## config.mk

```make
export PLATFORM = asap7
export DESIGN_NAME = omnivision_spi_rx
export DESIGN_NICKNAME = d
export VERILOG_FILES = /design/src/rtl/omnivision_spi_rx.sv
export SDC_FILE = /design/constraint.sdc
export NUM_CORES = 1
export LEC_CHECK = 0
export ABC_AREA = 1
export BUFFER_PORTS_ARGS = -buffer_cell BUFx2_ASAP7_75t_R
export CAP_MARGIN = 20
export CORE_MARGIN = 1
export CORE_UTILIZATION = 62
export CORNER = BC
export DETAILED_ROUTE_END_ITERATION = 6
export PLACE_DENSITY = 0.82
export SYNTH_ARGS = -nofsm -noshare
export SYNTH_HDL_FRONTEND = slang
export SYNTH_SLANG_ARGS = --single-unit
```

## constraint.sdc

```tcl
# times in ps, capacitances in fF
create_clock -name i_clk -period 370 [get_ports i_clk]
set_input_delay 74 -clock i_clk [delete_from_list [all_inputs] [get_ports i_clk]]
set_output_delay 74 -clock i_clk [all_outputs]
set_load 0.5 [all_outputs]
```

## src/rtl/omnivision_spi_rx.sv

```systemverilog
`timescale 1ns/1ps
// Two-lane Omnivision serial link receiver: synchronizes sclk/sdat, assembles bytes,
// locks to the FF FF 00 header and re-creates a framed 8-bit pixel stream.
module omnivision_spi_rx #(
    parameter int unsigned IDLE_CYCLES = 16,
    parameter logic [7:0]  MODE_RAW8   = 8'h2A
) (
    input  logic        i_clk,
    input  logic        i_reset,
    input  logic        i_enable,
    input  logic        i_sclk,
    input  logic [1:0]  i_sdat,
    output logic [7:0]  o_data,
    output logic        o_dv,
    output logic        o_fv,
    output logic        o_lv,
    output logic [15:0] o_num_rows,
    output logic [15:0] o_num_cols,
    output logic        o_hdr_valid,
    output logic        o_frame_done,
    output logic        o_error
);
    localparam int unsigned IdleW = $clog2(IDLE_CYCLES + 1);

    typedef enum logic [2:0] {StHunt, StSync1, StSync2, StHdr, StData} state_e;

    logic             r_sclk_s1, r_sclk_s2, r_sclk_prev;
    logic [1:0]       r_sdat_s1, r_sdat_s2;
    logic [1:0]       r_pos;
    logic [IdleW-1:0] r_idle;
    logic [5:0]       r_shift;
    logic [7:0]       r_byte;
    logic             r_byte_stb;
    logic             w_edge, w_timeout;
    logic [1:0]       w_pos_eff;

    assign w_edge    = r_sclk_s2 & ~r_sclk_prev;
    assign w_timeout = (r_idle == IdleW'(IDLE_CYCLES));
    // A coincident edge wins over the timeout but lands at pair position 0.
    assign w_pos_eff = w_timeout ? 2'd0 : r_pos;

    always_ff @(posedge i_clk or posedge i_reset) begin
        if (i_reset) begin
            r_sclk_s1   <= 1'b0;
            r_sclk_s2   <= 1'b0;
            r_sclk_prev <= 1'b0;
            r_sdat_s1   <= 2'd0;
            r_sdat_s2   <= 2'd0;
            r_pos       <= 2'd0;
            r_idle      <= '0;
            r_shift     <= 6'd0;
            r_byte      <= 8'd0;
            r_byte_stb  <= 1'b0;
        end else begin
            r_sclk_s1   <= i_sclk;
            r_sclk_s2   <= r_sclk_s1;
            r_sclk_prev <= r_sclk_s2;
            r_sdat_s1   <= i_sdat;
            r_sdat_s2   <= r_sdat_s1;
            r_byte_stb  <= 1'b0;
            if (!i_enable) begin
                r_pos  <= 2'd0;
                r_idle <= '0;
            end else if (w_edge) begin
                r_idle <= '0;
                r_pos  <= w_pos_eff + 2'd1;
                case (w_pos_eff)
                    2'd0:    r_shift[1:0] <= r_sdat_s2;
                    2'd1:    r_shift[3:2] <= r_sdat_s2;
                    2'd2:    r_shift[5:4] <= r_sdat_s2;
                    default: begin
                        r_byte     <= {r_sdat_s2, r_shift};
                        r_byte_stb <= 1'b1;
                    end
                endcase
            end else if (w_timeout) begin
                r_pos <= 2'd0;
            end else begin
                r_idle <= r_idle + IdleW'(1);
            end
        end
    end

    state_e      r_state, w_state_d;
    logic [2:0]  r_hdr_cnt, w_hdr_cnt_d;
    logic [7:0]  r_mode, w_mode_d;
    logic [15:0] r_rows_sh, w_rows_sh_d;
    logic [7:0]  r_cols_hi, w_cols_hi_d;
    logic [15:0] r_num_rows, w_num_rows_d, r_num_cols, w_num_cols_d;
    logic [15:0] r_row, w_row_d, r_col, w_col_d;
    logic [7:0]  r_data, w_data_d;
    logic        r_dv, w_dv_d, r_fv, w_fv_d, r_lv, w_lv_d;
    logic        r_hdr_valid, w_hdr_valid_d, r_frame_done, w_frame_done_d, r_error, w_error_d;
    logic        r_eol, w_eol_d, r_eof, w_eof_d;
    logic [15:0] w_cols_new;
    logic        w_hdr_bad;

    assign w_cols_new = {r_cols_hi, r_byte};
    assign w_hdr_bad  = (r_mode != MODE_RAW8) || (r_rows_sh == 16'd0) || (w_cols_new == 16'd0);

    always_comb begin
        w_state_d      = r_state;
        w_hdr_cnt_d    = r_hdr_cnt;
        w_mode_d       = r_mode;
        w_rows_sh_d    = r_rows_sh;
        w_cols_hi_d    = r_cols_hi;
        w_num_rows_d   = r_num_rows;
        w_num_cols_d   = r_num_cols;
        w_row_d        = r_row;
        w_col_d        = r_col;
        w_data_d       = r_data;
        w_dv_d         = 1'b0;
        w_fv_d         = r_fv;
        w_lv_d         = r_lv;
        w_hdr_valid_d  = 1'b0;
        w_frame_done_d = 1'b0;
        w_error_d      = 1'b0;
        w_eol_d        = 1'b0;
        w_eof_d        = 1'b0;
        // lv (and fv at frame end) drop one cycle after the row's last dv.
        if (r_eol) begin
            w_lv_d = 1'b0;
            if (r_eof) w_fv_d = 1'b0;
        end
        if (!i_enable) begin
            w_state_d = StHunt;
            w_fv_d    = 1'b0;
            w_lv_d    = 1'b0;
        end else if (r_byte_stb) begin
            case (r_state)
                StHunt: if (r_byte == 8'hFF) w_state_d = StSync1;
                StSync1: w_state_d = (r_byte == 8'hFF) ? StSync2 : StHunt;
                StSync2: begin
                    if (r_byte == 8'h00) begin
                        w_state_d   = StHdr;
                        w_hdr_cnt_d = 3'd0;
                    end else if (r_byte != 8'hFF) begin
                        w_state_d = StHunt;
                    end
                end
                StHdr: begin
                    w_hdr_cnt_d = r_hdr_cnt + 3'd1;
                    case (r_hdr_cnt)
                        3'd0: w_mode_d          = r_byte;
                        3'd1: w_rows_sh_d[15:8] = r_byte;
                        3'd2: w_rows_sh_d[7:0]  = r_byte;
                        3'd3: w_cols_hi_d       = r_byte;
                        default: begin
                            if (w_hdr_bad) begin
                                w_error_d = 1'b1;
                                w_state_d = StHunt;
                            end else begin
                                w_num_rows_d  = r_rows_sh;
                                w_num_cols_d  = w_cols_new;
                                w_hdr_valid_d = 1'b1;
                                w_fv_d        = 1'b1;
                                w_row_d       = 16'd0;
                                w_col_d       = 16'd0;
                                w_state_d     = StData;
                            end
                        end
                    endcase
                end
                StData: begin
                    w_data_d = r_byte;
                    w_dv_d   = 1'b1;
                    w_lv_d   = 1'b1;
                    if (r_col == r_num_cols - 16'd1) begin
                        w_col_d = 16'd0;
                        w_eol_d = 1'b1;
                        if (r_row == r_num_rows - 16'd1) begin
                            w_frame_done_d = 1'b1;
                            w_eof_d        = 1'b1;
                            w_state_d      = StHunt;
                        end else begin
                            w_row_d = r_row + 16'd1;
                        end
                    end else begin
                        w_col_d = r_col + 16'd1;
                    end
                end
                default: w_state_d = StHunt;
            endcase
        end
    end

    always_ff @(posedge i_clk or posedge i_reset) begin
        if (i_reset) begin
            r_state      <= StHunt;
            r_hdr_cnt    <= 3'd0;
            r_mode       <= 8'd0;
            r_rows_sh    <= 16'd0;
            r_cols_hi    <= 8'd0;
            r_num_rows   <= 16'd0;
            r_num_cols   <= 16'd0;
            r_row        <= 16'd0;
            r_col        <= 16'd0;
            r_data       <= 8'd0;
            r_dv         <= 1'b0;
            r_fv         <= 1'b0;
            r_lv         <= 1'b0;
            r_hdr_valid  <= 1'b0;
            r_frame_done <= 1'b0;
            r_error      <= 1'b0;
            r_eol        <= 1'b0;
            r_eof        <= 1'b0;
        end else begin
            r_state      <= w_state_d;
            r_hdr_cnt    <= w_hdr_cnt_d;
            r_mode       <= w_mode_d;
            r_rows_sh    <= w_rows_sh_d;
            r_cols_hi    <= w_cols_hi_d;
            r_num_rows   <= w_num_rows_d;
            r_num_cols   <= w_num_cols_d;
            r_row        <= w_row_d;
            r_col        <= w_col_d;
            r_data       <= w_data_d;
            r_dv         <= w_dv_d;
            r_fv         <= w_fv_d;
            r_lv         <= w_lv_d;
            r_hdr_valid  <= w_hdr_valid_d;
            r_frame_done <= w_frame_done_d;
            r_error      <= w_error_d;
            r_eol        <= w_eol_d;
            r_eof        <= w_eof_d;
        end
    end

    assign o_data       = r_data;
    assign o_dv         = r_dv;
    assign o_fv         = r_fv;
    assign o_lv         = r_lv;
    assign o_num_rows   = r_num_rows;
    assign o_num_cols   = r_num_cols;
    assign o_hdr_valid  = r_hdr_valid;
    assign o_frame_done = r_frame_done;
    assign o_error      = r_error;
endmodule

```

==> flow_metrics.env, run 1 <==
export IMPL_status="finished clean"
export IMPL_finalCritPeriodShare_pct=91.4
export IMPL_seqCellArea_um2=55.3
export IMPL_cts_tree="done"
export IMPL_slew_headroom_pct=35.8
export IMPL_async_reset_ff_share_pct=100
export IMPL_drt_initial_drc_count=220
export IMPL_synth_cell_types=35
export IMPL_die_area_um2=294
export IMPL_clockBufferDepth=2
export IMPL_postCtsSetupBuffers=0
export IMPL_wl_um=2560
export IMPL_setup_viol=0
export IMPL_cp_cell_sequence="NAND2x2 -> NOR2x2 -> NAND2x2 -> NOR3x1 -> NAND2x1 -> AOI21x1 -> NAND3x2 -> INVx3 -> NAND2x2 -> AOI21x1 -> OAI21x1 -> BUFx3 -> NAND2x1 -> NAND2x1"
export IMPL_antenna_cells=0
export IMPL_netlist_instances=1068
export IMPL_cts_resized=0
export IMPL_drt_pass1_iter_count=3
export IMPL_synth_largest_area_cell="DFFASRHQNx1"
export IMPL_worstSetupPathType="reg -> reg"
export IMPL_numPortBuffers=51
export IMPL_cts_made_buffers=17
export IMPL_synth_area_per_cell_um2=0.133
export IMPL_powerDensity_nw_per_um2=6770
export IMPL_worst_setup_path_end_kind="register"
export IMPL_first_global_vias=8469
export IMPL_slowest_stage="DFFASRHQNx1"
export IMPL_die_h_um=17.1
export IMPL_hold_viol=0
export IMPL_crit_required_ps=418
export IMPL_p_total_uw=1090
export IMPL_ys_warn_count=1
export IMPL_yosysSeqAreaShare_pct=39.0
export IMPL_grt_ovfl_total=0
export IMPL_period_needed_ps=338
export IMPL_gp_congestion=0.589
export IMPL_rsz0062_at_grt="no"
export IMPL_synth_top_area_share_pct=39.0
export IMPL_grt_util_m3_pct=21.3
export IMPL_drc=0
export IMPL_grt_usage_pct=10.7
export IMPL_clock_sinks=146
export IMPL_worst_setup_path_start_kind="register"
export IMPL_finalSetupTns_ps=0
export IMPL_grt_pass1_wl_um=4170
export IMPL_netlist_area_um2=142
export IMPL_chipWidth_um=17.1
export IMPL_ios=52
export IMPL_power_leakage_uw=0.0906
export IMPL_dpl_hpwl_um=1950
export IMPL_cp_buffers_inverters=2
export IMPL_clock_skew_ps=5.53
export IMPL_dpl_cell_area_um2=154
export IMPL_slowest_delay_ps=58
export IMPL_htree_levels=4
export IMPL_clock_latency_ps=64
export IMPL_final_area_um2=161
export IMPL_busiest_layer="M2"
export IMPL_ant_nets=0
export IMPL_synthTopCellsByArea="DFFASRHQNx1 (39%), NAND2x1 (7.9%), NOR2x1 (7.4%)"
export IMPL_yosys_area_share_simple_pct=33.2
export IMPL_tightest_slew_ps=205
export IMPL_finalMaxSlewViolations=0
export IMPL_drv_cap=0
export IMPL_cts_root_buf="BUFx4"
export IMPL_critPathMaxFanout=7
export IMPL_wire_per_inst_um=1.85
export IMPL_fmax_mhz=2960
export IMPL_ys_seq_elements=146
export IMPL_via_per_inst=6.87
export IMPL_final_nets=1269
export IMPL_hold_class="in -> reg"
export IMPL_clkTransAtPathRegs_ps=15
export IMPL_ys_flop_type="DFFASRHQNx1"
export IMPL_crit_family="simple AND/OR/NAND/NOR gates"
export IMPL_synth_xor_area_share_pct=5.31
export IMPL_synth_fa_ha_area_share_pct=0
export IMPL_m4_usage_pct=2.47
export IMPL_start_util_pct=63.5
export IMPL_core_region_area_um2=224
export IMPL_multi_input_area_um2=75.9
export IMPL_drive_gt1_share_pct=19.2
export IMPL_synth_commonest_cells="INVx1 (164), DFFASRHQNx1 (146), NAND2x1 (129)"
export IMPL_grt_max_degree=69
export IMPL_nFillCells=1141
export IMPL_synth_most_common_cell="INVx1"
export IMPL_use_m2_pct=26.8
export IMPL_vdd_drop_max_mv=3.34
export IMPL_synth_comb_area_leader="simple AND/OR/NAND/NOR gates"
export IMPL_synth_compound_area_share_pct=14.9
export IMPL_num_vias=9518
export IMPL_cts_hold_buf=0
export IMPL_critPathArrivalTime_ps=386
export IMPL_area_growth_pct=13.1
export IMPL_std_cell_rows=55
==> cells in the final DEF (no fill, tap or decap), types with 5 or more instances in the layout <==
cell / n
BUFx6f: 5
BUFx2: 52
AND3x1: 68
AOI21x1: 31
OAI21x1: 53
AND2x2: 23
XOR2x2: 42
NAND2x2: 38
DFFASRHQNx1: 146
TIEHIx1: 146
AND4x1: 13
NAND3x1: 26
OA21x2: 19
INVx1: 163
XNOR2x2: 5
OR4x1: 10
BUFx10: 16
AO21x1: 99
BUFx3: 11
NAND2x1: 129
NOR3x1: 18
NOR2x1: 120
NOR2x2: 8
==> cell type report <==
class / count / area share, %
well taps: 110 / 2.00
multi-input cells: 717 / 47.3
clock buffers: 18 / 2.14
clock inverters: 14 / 2.17
inverters: 168 / 4.66
repair buffers: 67 / 3.37
flip-flops and latches: 146 / 34.4
tie cells: 146 / 3.97
==> per-layer routing <==
layer	routed length (um)	up-vias
M2	972	5234
M1	-	3644
M3	1280	584
M5	45	0
M6	0	0
M7	0	-
M4	265	56
==> per-stage QoR <==
step	util, %	std cells	hold WS [ps]	worst slack [ps]
detailed placement	68.7	1354	31.3	37.4
global route	71.8	1386	2.63	20.9
finish	71.8	1386	8.05	32.0
CTS	71.8	1386	6.62	32.4
floorplan	-	1213	30.8	22.9
global placement	68.7	1354	31.1	44.2
==> power breakdown <==
part | internal, uW | switching (uW) | leakage, uW
sequential | 434 | 9.29 | 0.0167
combinational | 16.0 | 43.5 | 0.0693
clock | 294 | 291 | 0.00460
total | 743 | 344 | 0.0906
==> sequential cells by signal, summed over array words and instances (netlist names), 5 cells and up <==
name	count
r_shift	6
r_col	16
o_num_cols	16
r_row	16
o_num_rows	16
r_cols_hi	8
r_rows_sh	16
r_mode	8
r_idle	5
r_byte	8
o_data	8
==> cells by family (layout without fill, tap and decap cells) <==
group	after synthesis	count (layout)
xor gates and xnor gates	47	47
other	1	146
and+or+nand+nor	462	462
DFF	146	146
buffers and inverters	204	267
AOI/OAI and AO/OA	208	208
==> worst reg2reg max path, stage delays in order (launching register included) <==
cell and delay [ps]:
DFFASRHQNx1 58, NAND2x2 21, NOR2x2 24, NAND2x2 29
NOR3x1 24, NAND2x1 15, AOI21x1 19, NAND3x2 17
INVx3 8, NAND2x2 11, AOI21x1 19, OAI21x1 28
BUFx3 31, NAND2x1 11, NAND2x1 10
==> worst paths after layout <==
check / depth (start not counted) / slack, ps / from / to
max: 14 / 32 / o_num_cols[1] / r_row[10]
min: 1 / 8 / i_sdat[1] / r_sdat_s1[1]
max reg2reg: 14 / 32 / o_num_cols[1] / r_row[10]
min reg2reg: 1 / 31 / r_sdat_s1[1] / r_sdat_s2[1]
max in group asynchronous: 3 / 223 / i_reset / r_idle[3]
min in group asynchronous: 2 / 32 / i_reset / r_rows_sh[3]
Power figures use the tool's default switching activity.
==> inputs of run 2 (changes only) <==
--- a/config.mk
+++ b/config.mk
@@ -12,7 +12,7 @@
 export CORE_UTILIZATION = 62
 export CORNER = BC
 export DETAILED_ROUTE_END_ITERATION = 6
-export PLACE_DENSITY = 0.82
+export PLACE_DENSITY = 0.89
 export SYNTH_ARGS = -nofsm -noshare
 export SYNTH_HDL_FRONTEND = slang
 export SYNTH_SLANG_ARGS = --single-unit
==> run 2 against run 1 <==
  * Critical path depth stayed put
  * Core utilization is 0.36 points lower
  * Non-clock buffer count is 6 higher
  * Clock power is 3.9% lower
  * Clock skew is 0.57 ps higher
  * Critical path type unchanged
  * Largest cell class unchanged
==> flow_metrics.env, run 2 (same netlist as run 1, synthesis figures left out) <==
export IMPL_drive_gt1_share_pct=19.6
export IMPL_mostFrequentLayoutCells="INVx1 (163), DFFASRHQNx1 (146), TIEHIx1 (146), NAND2x1 (129), NOR2x1 (120)"
export IMPL_seqPwrFrac_pct=41.7
export IMPL_critPathArrivalTime_ps=374
export IMPL_combPwrFrac_pct=5.5
export IMPL_cts_tree="done"
export IMPL_critPathMaxFanout=9
export IMPL_slew_headroom_pct=45.4
export IMPL_ios=52
export IMPL_setup_slack_ps=44.2
export IMPL_setup_viol=0
export IMPL_core_region_area_um2=224
export IMPL_dpl_hpwl_um=1990
export IMPL_dp_slack_ps=13.8
export IMPL_clockBufferDepth=2
export IMPL_clkTransAtPathRegs_ps=15
export IMPL_wl_um=2620
export IMPL_fmax_mhz=3070
export IMPL_num_vias=9474
export IMPL_drt_pass1_iter_count=4
export IMPL_worst_setup_path_start_kind="register"
export IMPL_numPortBuffers=51
export IMPL_worst_setup_path_end_kind="register"
export IMPL_switching_share_pct=30.7
export IMPL_dp_cells=1358
export IMPL_grt_usage_pct=11.0
export IMPL_wire_per_inst_um=1.88
export IMPL_die_h_um=17.1
export IMPL_tightest_slew_ps=175
export IMPL_p_switching_uw=326
export IMPL_start_util_pct=63.5
export IMPL_intPower_uw=737
export IMPL_finalSetupTns_ps=0
export IMPL_drv_cap=0
export IMPL_utilization_pct=71.5
export IMPL_die_area_um2=294
export IMPL_slowest_stage="DFFASRHQNx1"
export IMPL_vdd_drop_max_mv=3.79
export IMPL_slowest_delay_ps=58
export IMPL_std_cell_rows=55
export IMPL_area_growth_pct=12.6
export IMPL_cp_cell_sequence="NAND2x2 -> NOR2x2 -> NAND2x2 -> NOR3x1 -> NAND2x1 -> AOI21x1 -> NAND3x2 -> INVx3 -> NAND2x2 -> AOI21x1 -> OAI21x1 -> BUFx6f -> NAND2x2 -> NAND2x2"
export IMPL_grt_max_degree=76
export IMPL_crit_required_ps=418
export IMPL_instances_no_fill=1392
export IMPL_power_share_clock_pct=52.8
export IMPL_grt_pass1_wl_um=4280
export IMPL_final_nets=1275
export IMPL_hold_viol=0
export IMPL_p_total_uw=1060
export IMPL_via_per_inst=6.81
export IMPL_status="finished clean"
export IMPL_cts_made_buffers=17
export IMPL_clock_skew_ps=6.10
export IMPL_htree_levels=4
export IMPL_power_leakage_uw=0.0908
export IMPL_cts_root_buf="BUFx4"
export IMPL_cts_hold_buf=0
export IMPL_powerDensity_nw_per_um2=6650
export IMPL_ant_nets=0
export IMPL_first_global_vias=8797
export IMPL_drt_initial_drc_count=244
export IMPL_grt_ovfl_total=0
export IMPL_hold_class="in -> reg"
export IMPL_gp_congestion=0.591
export IMPL_clock_latency_ps=64
export IMPL_rsz0062_at_grt="no"
export IMPL_path_common_cell="NAND2x2"
export IMPL_finalMaxSlewViolations=0
export IMPL_clock_sinks=146
export IMPL_chipWidth_um=17.1
export IMPL_worstSetupPathType="reg -> reg"
export IMPL_drc=0
export IMPL_period_needed_ps=326
export IMPL_cts_resized=0
export IMPL_layout_commonest_cell="INVx1"
export IMPL_finalCritPeriodShare_pct=88.1
export IMPL_antenna_cells=0
## run 2: worst paths after layout
check	from	to	slack, ps	cells after the start
setup reg to reg	o_num_cols[1]	r_row[4]	44	14
setup / recovery	o_num_cols[1]	r_row[4]	44	14
hold reg to reg	r_sdat_s1[1]	r_sdat_s2[1]	32	1
min in group asynchronous	i_reset	r_rows_sh[3]	26	3
max in group asynchronous	i_reset	r_col[2]	268	3
hold / removal	i_sdat[0]	r_sdat_s1[0]	8	1
## run 2: cell type report
type / instances / area, um2
Timing Repair Buffer: 73 / 5.82
Tap cell: 110 / 3.21
Clock buffer: 18 / 3.44
Clock inverter: 14 / 2.27
Sequential cell: 146 / 55.3
Tie cell: 146 / 6.39
Multi-Input combinational cell: 717 / 75.9
Fill cell: 1046 / 63.9
Inverter: 168 / 7.48
## run 2: repair_timing
action	in CTS	in global routing
setup buffers	0	2
endpoints found under the hold margin	0	0
setup endpoints to repair	0	16
## run 2: routing by layer
metal	wire length, um	part of all wire, %	GRT usage [%]	vias to the layer above
M7	0	0	0	-
M6	0	0	0	0
M5	48	1.8	1.98	0
M4	271	10	2.18	62
M3	1380	53	23.6	592
M2	921	35	25.8	5164
M1	-	-	-	3656
## run 2: critical path, delay by kind of cell, from the launching register on
kind | cells | cell delay, ps
flops | 1 | 58
simple gates | 9 | 157
compound gates | 3 | 52
buf+inv | 2 | 29
## run 2: through the flow
step	hold slack (ps)	instance area, um2
CTS	7.23	160
floorplan	30.8	148
finish	7.67	160
detailed placement	32.6	154
global placement	31.3	154
global route	4.90	160
## run 2: power by group through the flow
stage / Combinational [uW] / Sequential [uW] / Clock (uW)
2_1_floorplan: 50.2 / 457 / 0
3_3_place_gp: 57.6 / 453 / 0
3_5_place_dp: 58.1 / 453 / 0
4_1_cts: 58.3 / 443 / 564
5_1_grt: 62.8 / 444 / 584
6_report: 58.8 / 443 / 562
==> inputs of run 3 (changes only) <==
--- a/config.mk
+++ b/config.mk
@@ -5,14 +5,14 @@
 export SDC_FILE = /design/constraint.sdc
 export NUM_CORES = 1
 export LEC_CHECK = 0
-export ABC_AREA = 1
+export ABC_AREA = 0
 export BUFFER_PORTS_ARGS = -buffer_cell BUFx2_ASAP7_75t_R
 export CAP_MARGIN = 20
 export CORE_MARGIN = 1
 export CORE_UTILIZATION = 62
 export CORNER = BC
 export DETAILED_ROUTE_END_ITERATION = 6
-export PLACE_DENSITY = 0.89
+export PLACE_DENSITY = 0.9
 export SYNTH_ARGS = -nofsm -noshare
 export SYNTH_HDL_FRONTEND = slang
 export SYNTH_SLANG_ARGS = --single-unit
==> run 3 against run 2 <==
  * Sequential power decreased by 3%
  * Non-clock buffer count is 8 lower
  * First-iteration DRC count down 18%
  * Final cell count decreased by 20%
  * Sequential share of layout area increased by 5.5 points
  * Synthesized cell count is 25% lower
  * Clock skew is 1.2 ps lower
==> flow_metrics.env, run 3 <==
export IMPL_tightest_slew_ps=128
export IMPL_hold_viol=0
export IMPL_grt_ovfl_total=0
export IMPL_combPwrFrac_pct=4.8
export IMPL_synth_top_area_share_pct=46.4
export IMPL_die_area_um2=252
export IMPL_synth_comb_area_leader="simple AND/OR/NAND/NOR gates"
export IMPL_synth_cell_types=36
export IMPL_cp_buffers_inverters=0
export IMPL_postCtsSetupBuffers=0
export IMPL_wl_m3_um=1220
export IMPL_async_reset_ff_share_pct=100
export IMPL_path_common_cell="OR5x1"
export IMPL_wl_um=2270
export IMPL_ant_nets=0
export IMPL_cts_made_buffers=17
export IMPL_grt_pass1_wl_um=3630
export IMPL_numPortBuffers=51
export IMPL_seqCellArea_um2=55.3
export IMPL_drt_pass1_iter_count=4
export IMPL_std_cell_rows=51
export IMPL_cts_root_buf="BUFx4"
export IMPL_htree_levels=4
export IMPL_intPower_uw=733
export IMPL_netlist_area_um2=119
export IMPL_yosys_area_share_simple_pct=25.2
export IMPL_synthTopCellsByArea="DFFASRHQNx1 (46%), NAND2x1 (5.7%), OA21x2 (5.6%)"
export IMPL_core_region_area_um2=190
export IMPL_ios=52
export IMPL_setup_viol=0
export IMPL_area_growth_pct=15.8
export IMPL_cts_hold_buf=0
export IMPL_finalSetupTns_ps=0
export IMPL_synth_area_per_cell_um2=0.148
export IMPL_synth_largest_area_cell="DFFASRHQNx1"
export IMPL_cts_tree="done"
export IMPL_switching_share_pct=31.9
export IMPL_cts_resized=0
export IMPL_rsz0062_at_grt="no"
export IMPL_dpl_hpwl_um=1640
export IMPL_grt_max_degree=54
export IMPL_nFillCells=814
export IMPL_clkTransAtPathRegs_ps=15
export IMPL_synth_most_common_cell="DFFASRHQNx1"
export IMPL_ys_flop_type="DFFASRHQNx1"
export IMPL_via_per_inst=7.30
export IMPL_clockBufferDepth=2
export IMPL_synth_compound_area_share_pct=16.2
export IMPL_drive_gt1_share_pct=30.6
export IMPL_fmax_mhz=3010
export IMPL_num_vias=8151
export IMPL_cp_cell_sequence="AND5x2 -> AND3x1 -> XNOR2x2 -> OR5x1 -> OR5x1 -> AO22x2 -> OR4x1 -> AND2x2"
export IMPL_vdd_drop_max_mv=3.30
export IMPL_die_h_um=15.9
export IMPL_period_needed_ps=332
export IMPL_crit_required_ps=426
export IMPL_netlist_instances=806
export IMPL_drv_cap=0
export IMPL_drt_initial_drc_count=201
export IMPL_wire_per_inst_um=2.04
export IMPL_finalCritPeriodShare_pct=89.8
export IMPL_route_layer_m2_wl_um=724
export IMPL_routed_wl_m4_um=263
export IMPL_seqPwrFrac_pct=39.9
export IMPL_finalMaxSlewViolations=0
export IMPL_antenna_cells=0
export IMPL_crit_family="simple AND/OR/NAND/NOR gates"
export IMPL_critPathArrivalTime_ps=389
export IMPL_ys_warn_count=1
export IMPL_gp_congestion=0.570
export IMPL_powerDensity_nw_per_um2=7800
export IMPL_start_util_pct=62.6
export IMPL_first_global_vias=7279
export IMPL_final_nets=1007
export IMPL_synth_fa_ha_area_share_pct=0
export IMPL_power_leakage_uw=0.0802
export IMPL_ys_seq_elements=146
export IMPL_slew_headroom_pct=60.0
export IMPL_multi_input_area_um2=56.9
export IMPL_worst_setup_path_end_kind="register"
export IMPL_hold_class="in -> reg"
export IMPL_synth_xor_area_share_pct=6.32
export IMPL_slowest_delay_ps=61
export IMPL_worst_setup_path_start_kind="register"
export IMPL_power_share_clock_pct=55.3
export IMPL_p_switching_uw=344
export IMPL_drc=0
export IMPL_clock_skew_ps=4.87
export IMPL_worstSetupPathType="reg -> reg"
export IMPL_grt_usage_pct=11.3
export IMPL_mostFrequentLayoutCells="DFFASRHQNx1 (146), TIEHIx1 (146), INVx1 (90), NAND2x1 (78), OA21x2 (65)"
export IMPL_synth_commonest_cells="DFFASRHQNx1 (146), INVx1 (92), NAND2x1 (78)"
export IMPL_clock_sinks=146
export IMPL_status="finished clean"
export IMPL_chipWidth_um=15.9
export IMPL_critPathMaxFanout=31
export IMPL_clock_latency_ps=64
export IMPL_yosysSeqAreaShare_pct=46.4
export IMPL_slowest_stage="DFFASRHQNx1"
export IMPL_holdWs_ps=7.90
## run 3: path summary, 6_finish.rpt
path                                        to  slack [ps]          start  cells past startpoint
max in group asynchronous       o_num_cols[11]         246        i_reset                      3
worst min-delay path                 r_sclk_s1           8         i_sclk                      1
worst min register to register    r_sdat_s2[0]          30   r_sdat_s1[0]                      1
worst max-delay path                  r_row[7]          38  o_num_cols[0]                      8
min in group asynchronous             r_col[2]          37        i_reset                      2
worst max register to register        r_row[7]          38  o_num_cols[0]                      8
## run 3: layer usage
layer,part of all wire [%],track usage [%]
M4,12,2.23
M5,2.8,2.73
M3,54,24.2
M2,32,26.2
M7,0,0
M6,0.22,0.204
## run 3: per-stage QoR
| stage | utilization, % | cell area [um2] | cells | setup WS [ps] | power [uW] |
|---|---|---|---|---|---|
| after floorplan | - | 126 | 951 | 22.9 | 488 |
| after global placement | 68.7 | 131 | 1084 | 51.3 | 490 |
| after detailed placement | 68.7 | 131 | 1084 | 46.3 | 491 |
| after CTS | 72.6 | 138 | 1116 | 41.1 | 1080 |
| after global routing | 72.6 | 138 | 1116 | 32.2 | 1100 |
| final | 72.6 | 138 | 1116 | 37.7 | 1080 |
## run 3: layout make-up
| type | instances | share of cell area (%) |
|---|---|---|
| tap | 102 | 2.15 |
| inverter | 92 | 2.95 |
| multi-input combinational | 533 | 41.2 |
| clock inverter | 15 | 2.83 |
| timing repair buffer | 65 | 3.75 |
| tie | 146 | 4.62 |
| sequential | 146 | 40.1 |
| clock buffer | 17 | 2.44 |
## run 3: cells by family after synthesis
kind of cell / Yosys count
buffers and inverters: 126
and+or+nand+nor: 318
AOI/OAI and AO/OA: 168
other: 1
DFF: 146
xor gates and xnor gates: 47
## run 3: power by group through the flow
stage               Combinational (uW)  Clock [uW]  Sequential [uW]
finish                            51.8         596              430
global route                      55.2         617              430
CTS                               50.6         599              430
detailed placement                50.4           0              440
global placement                  50.1           0              440
floorplan                         43.8           0              444
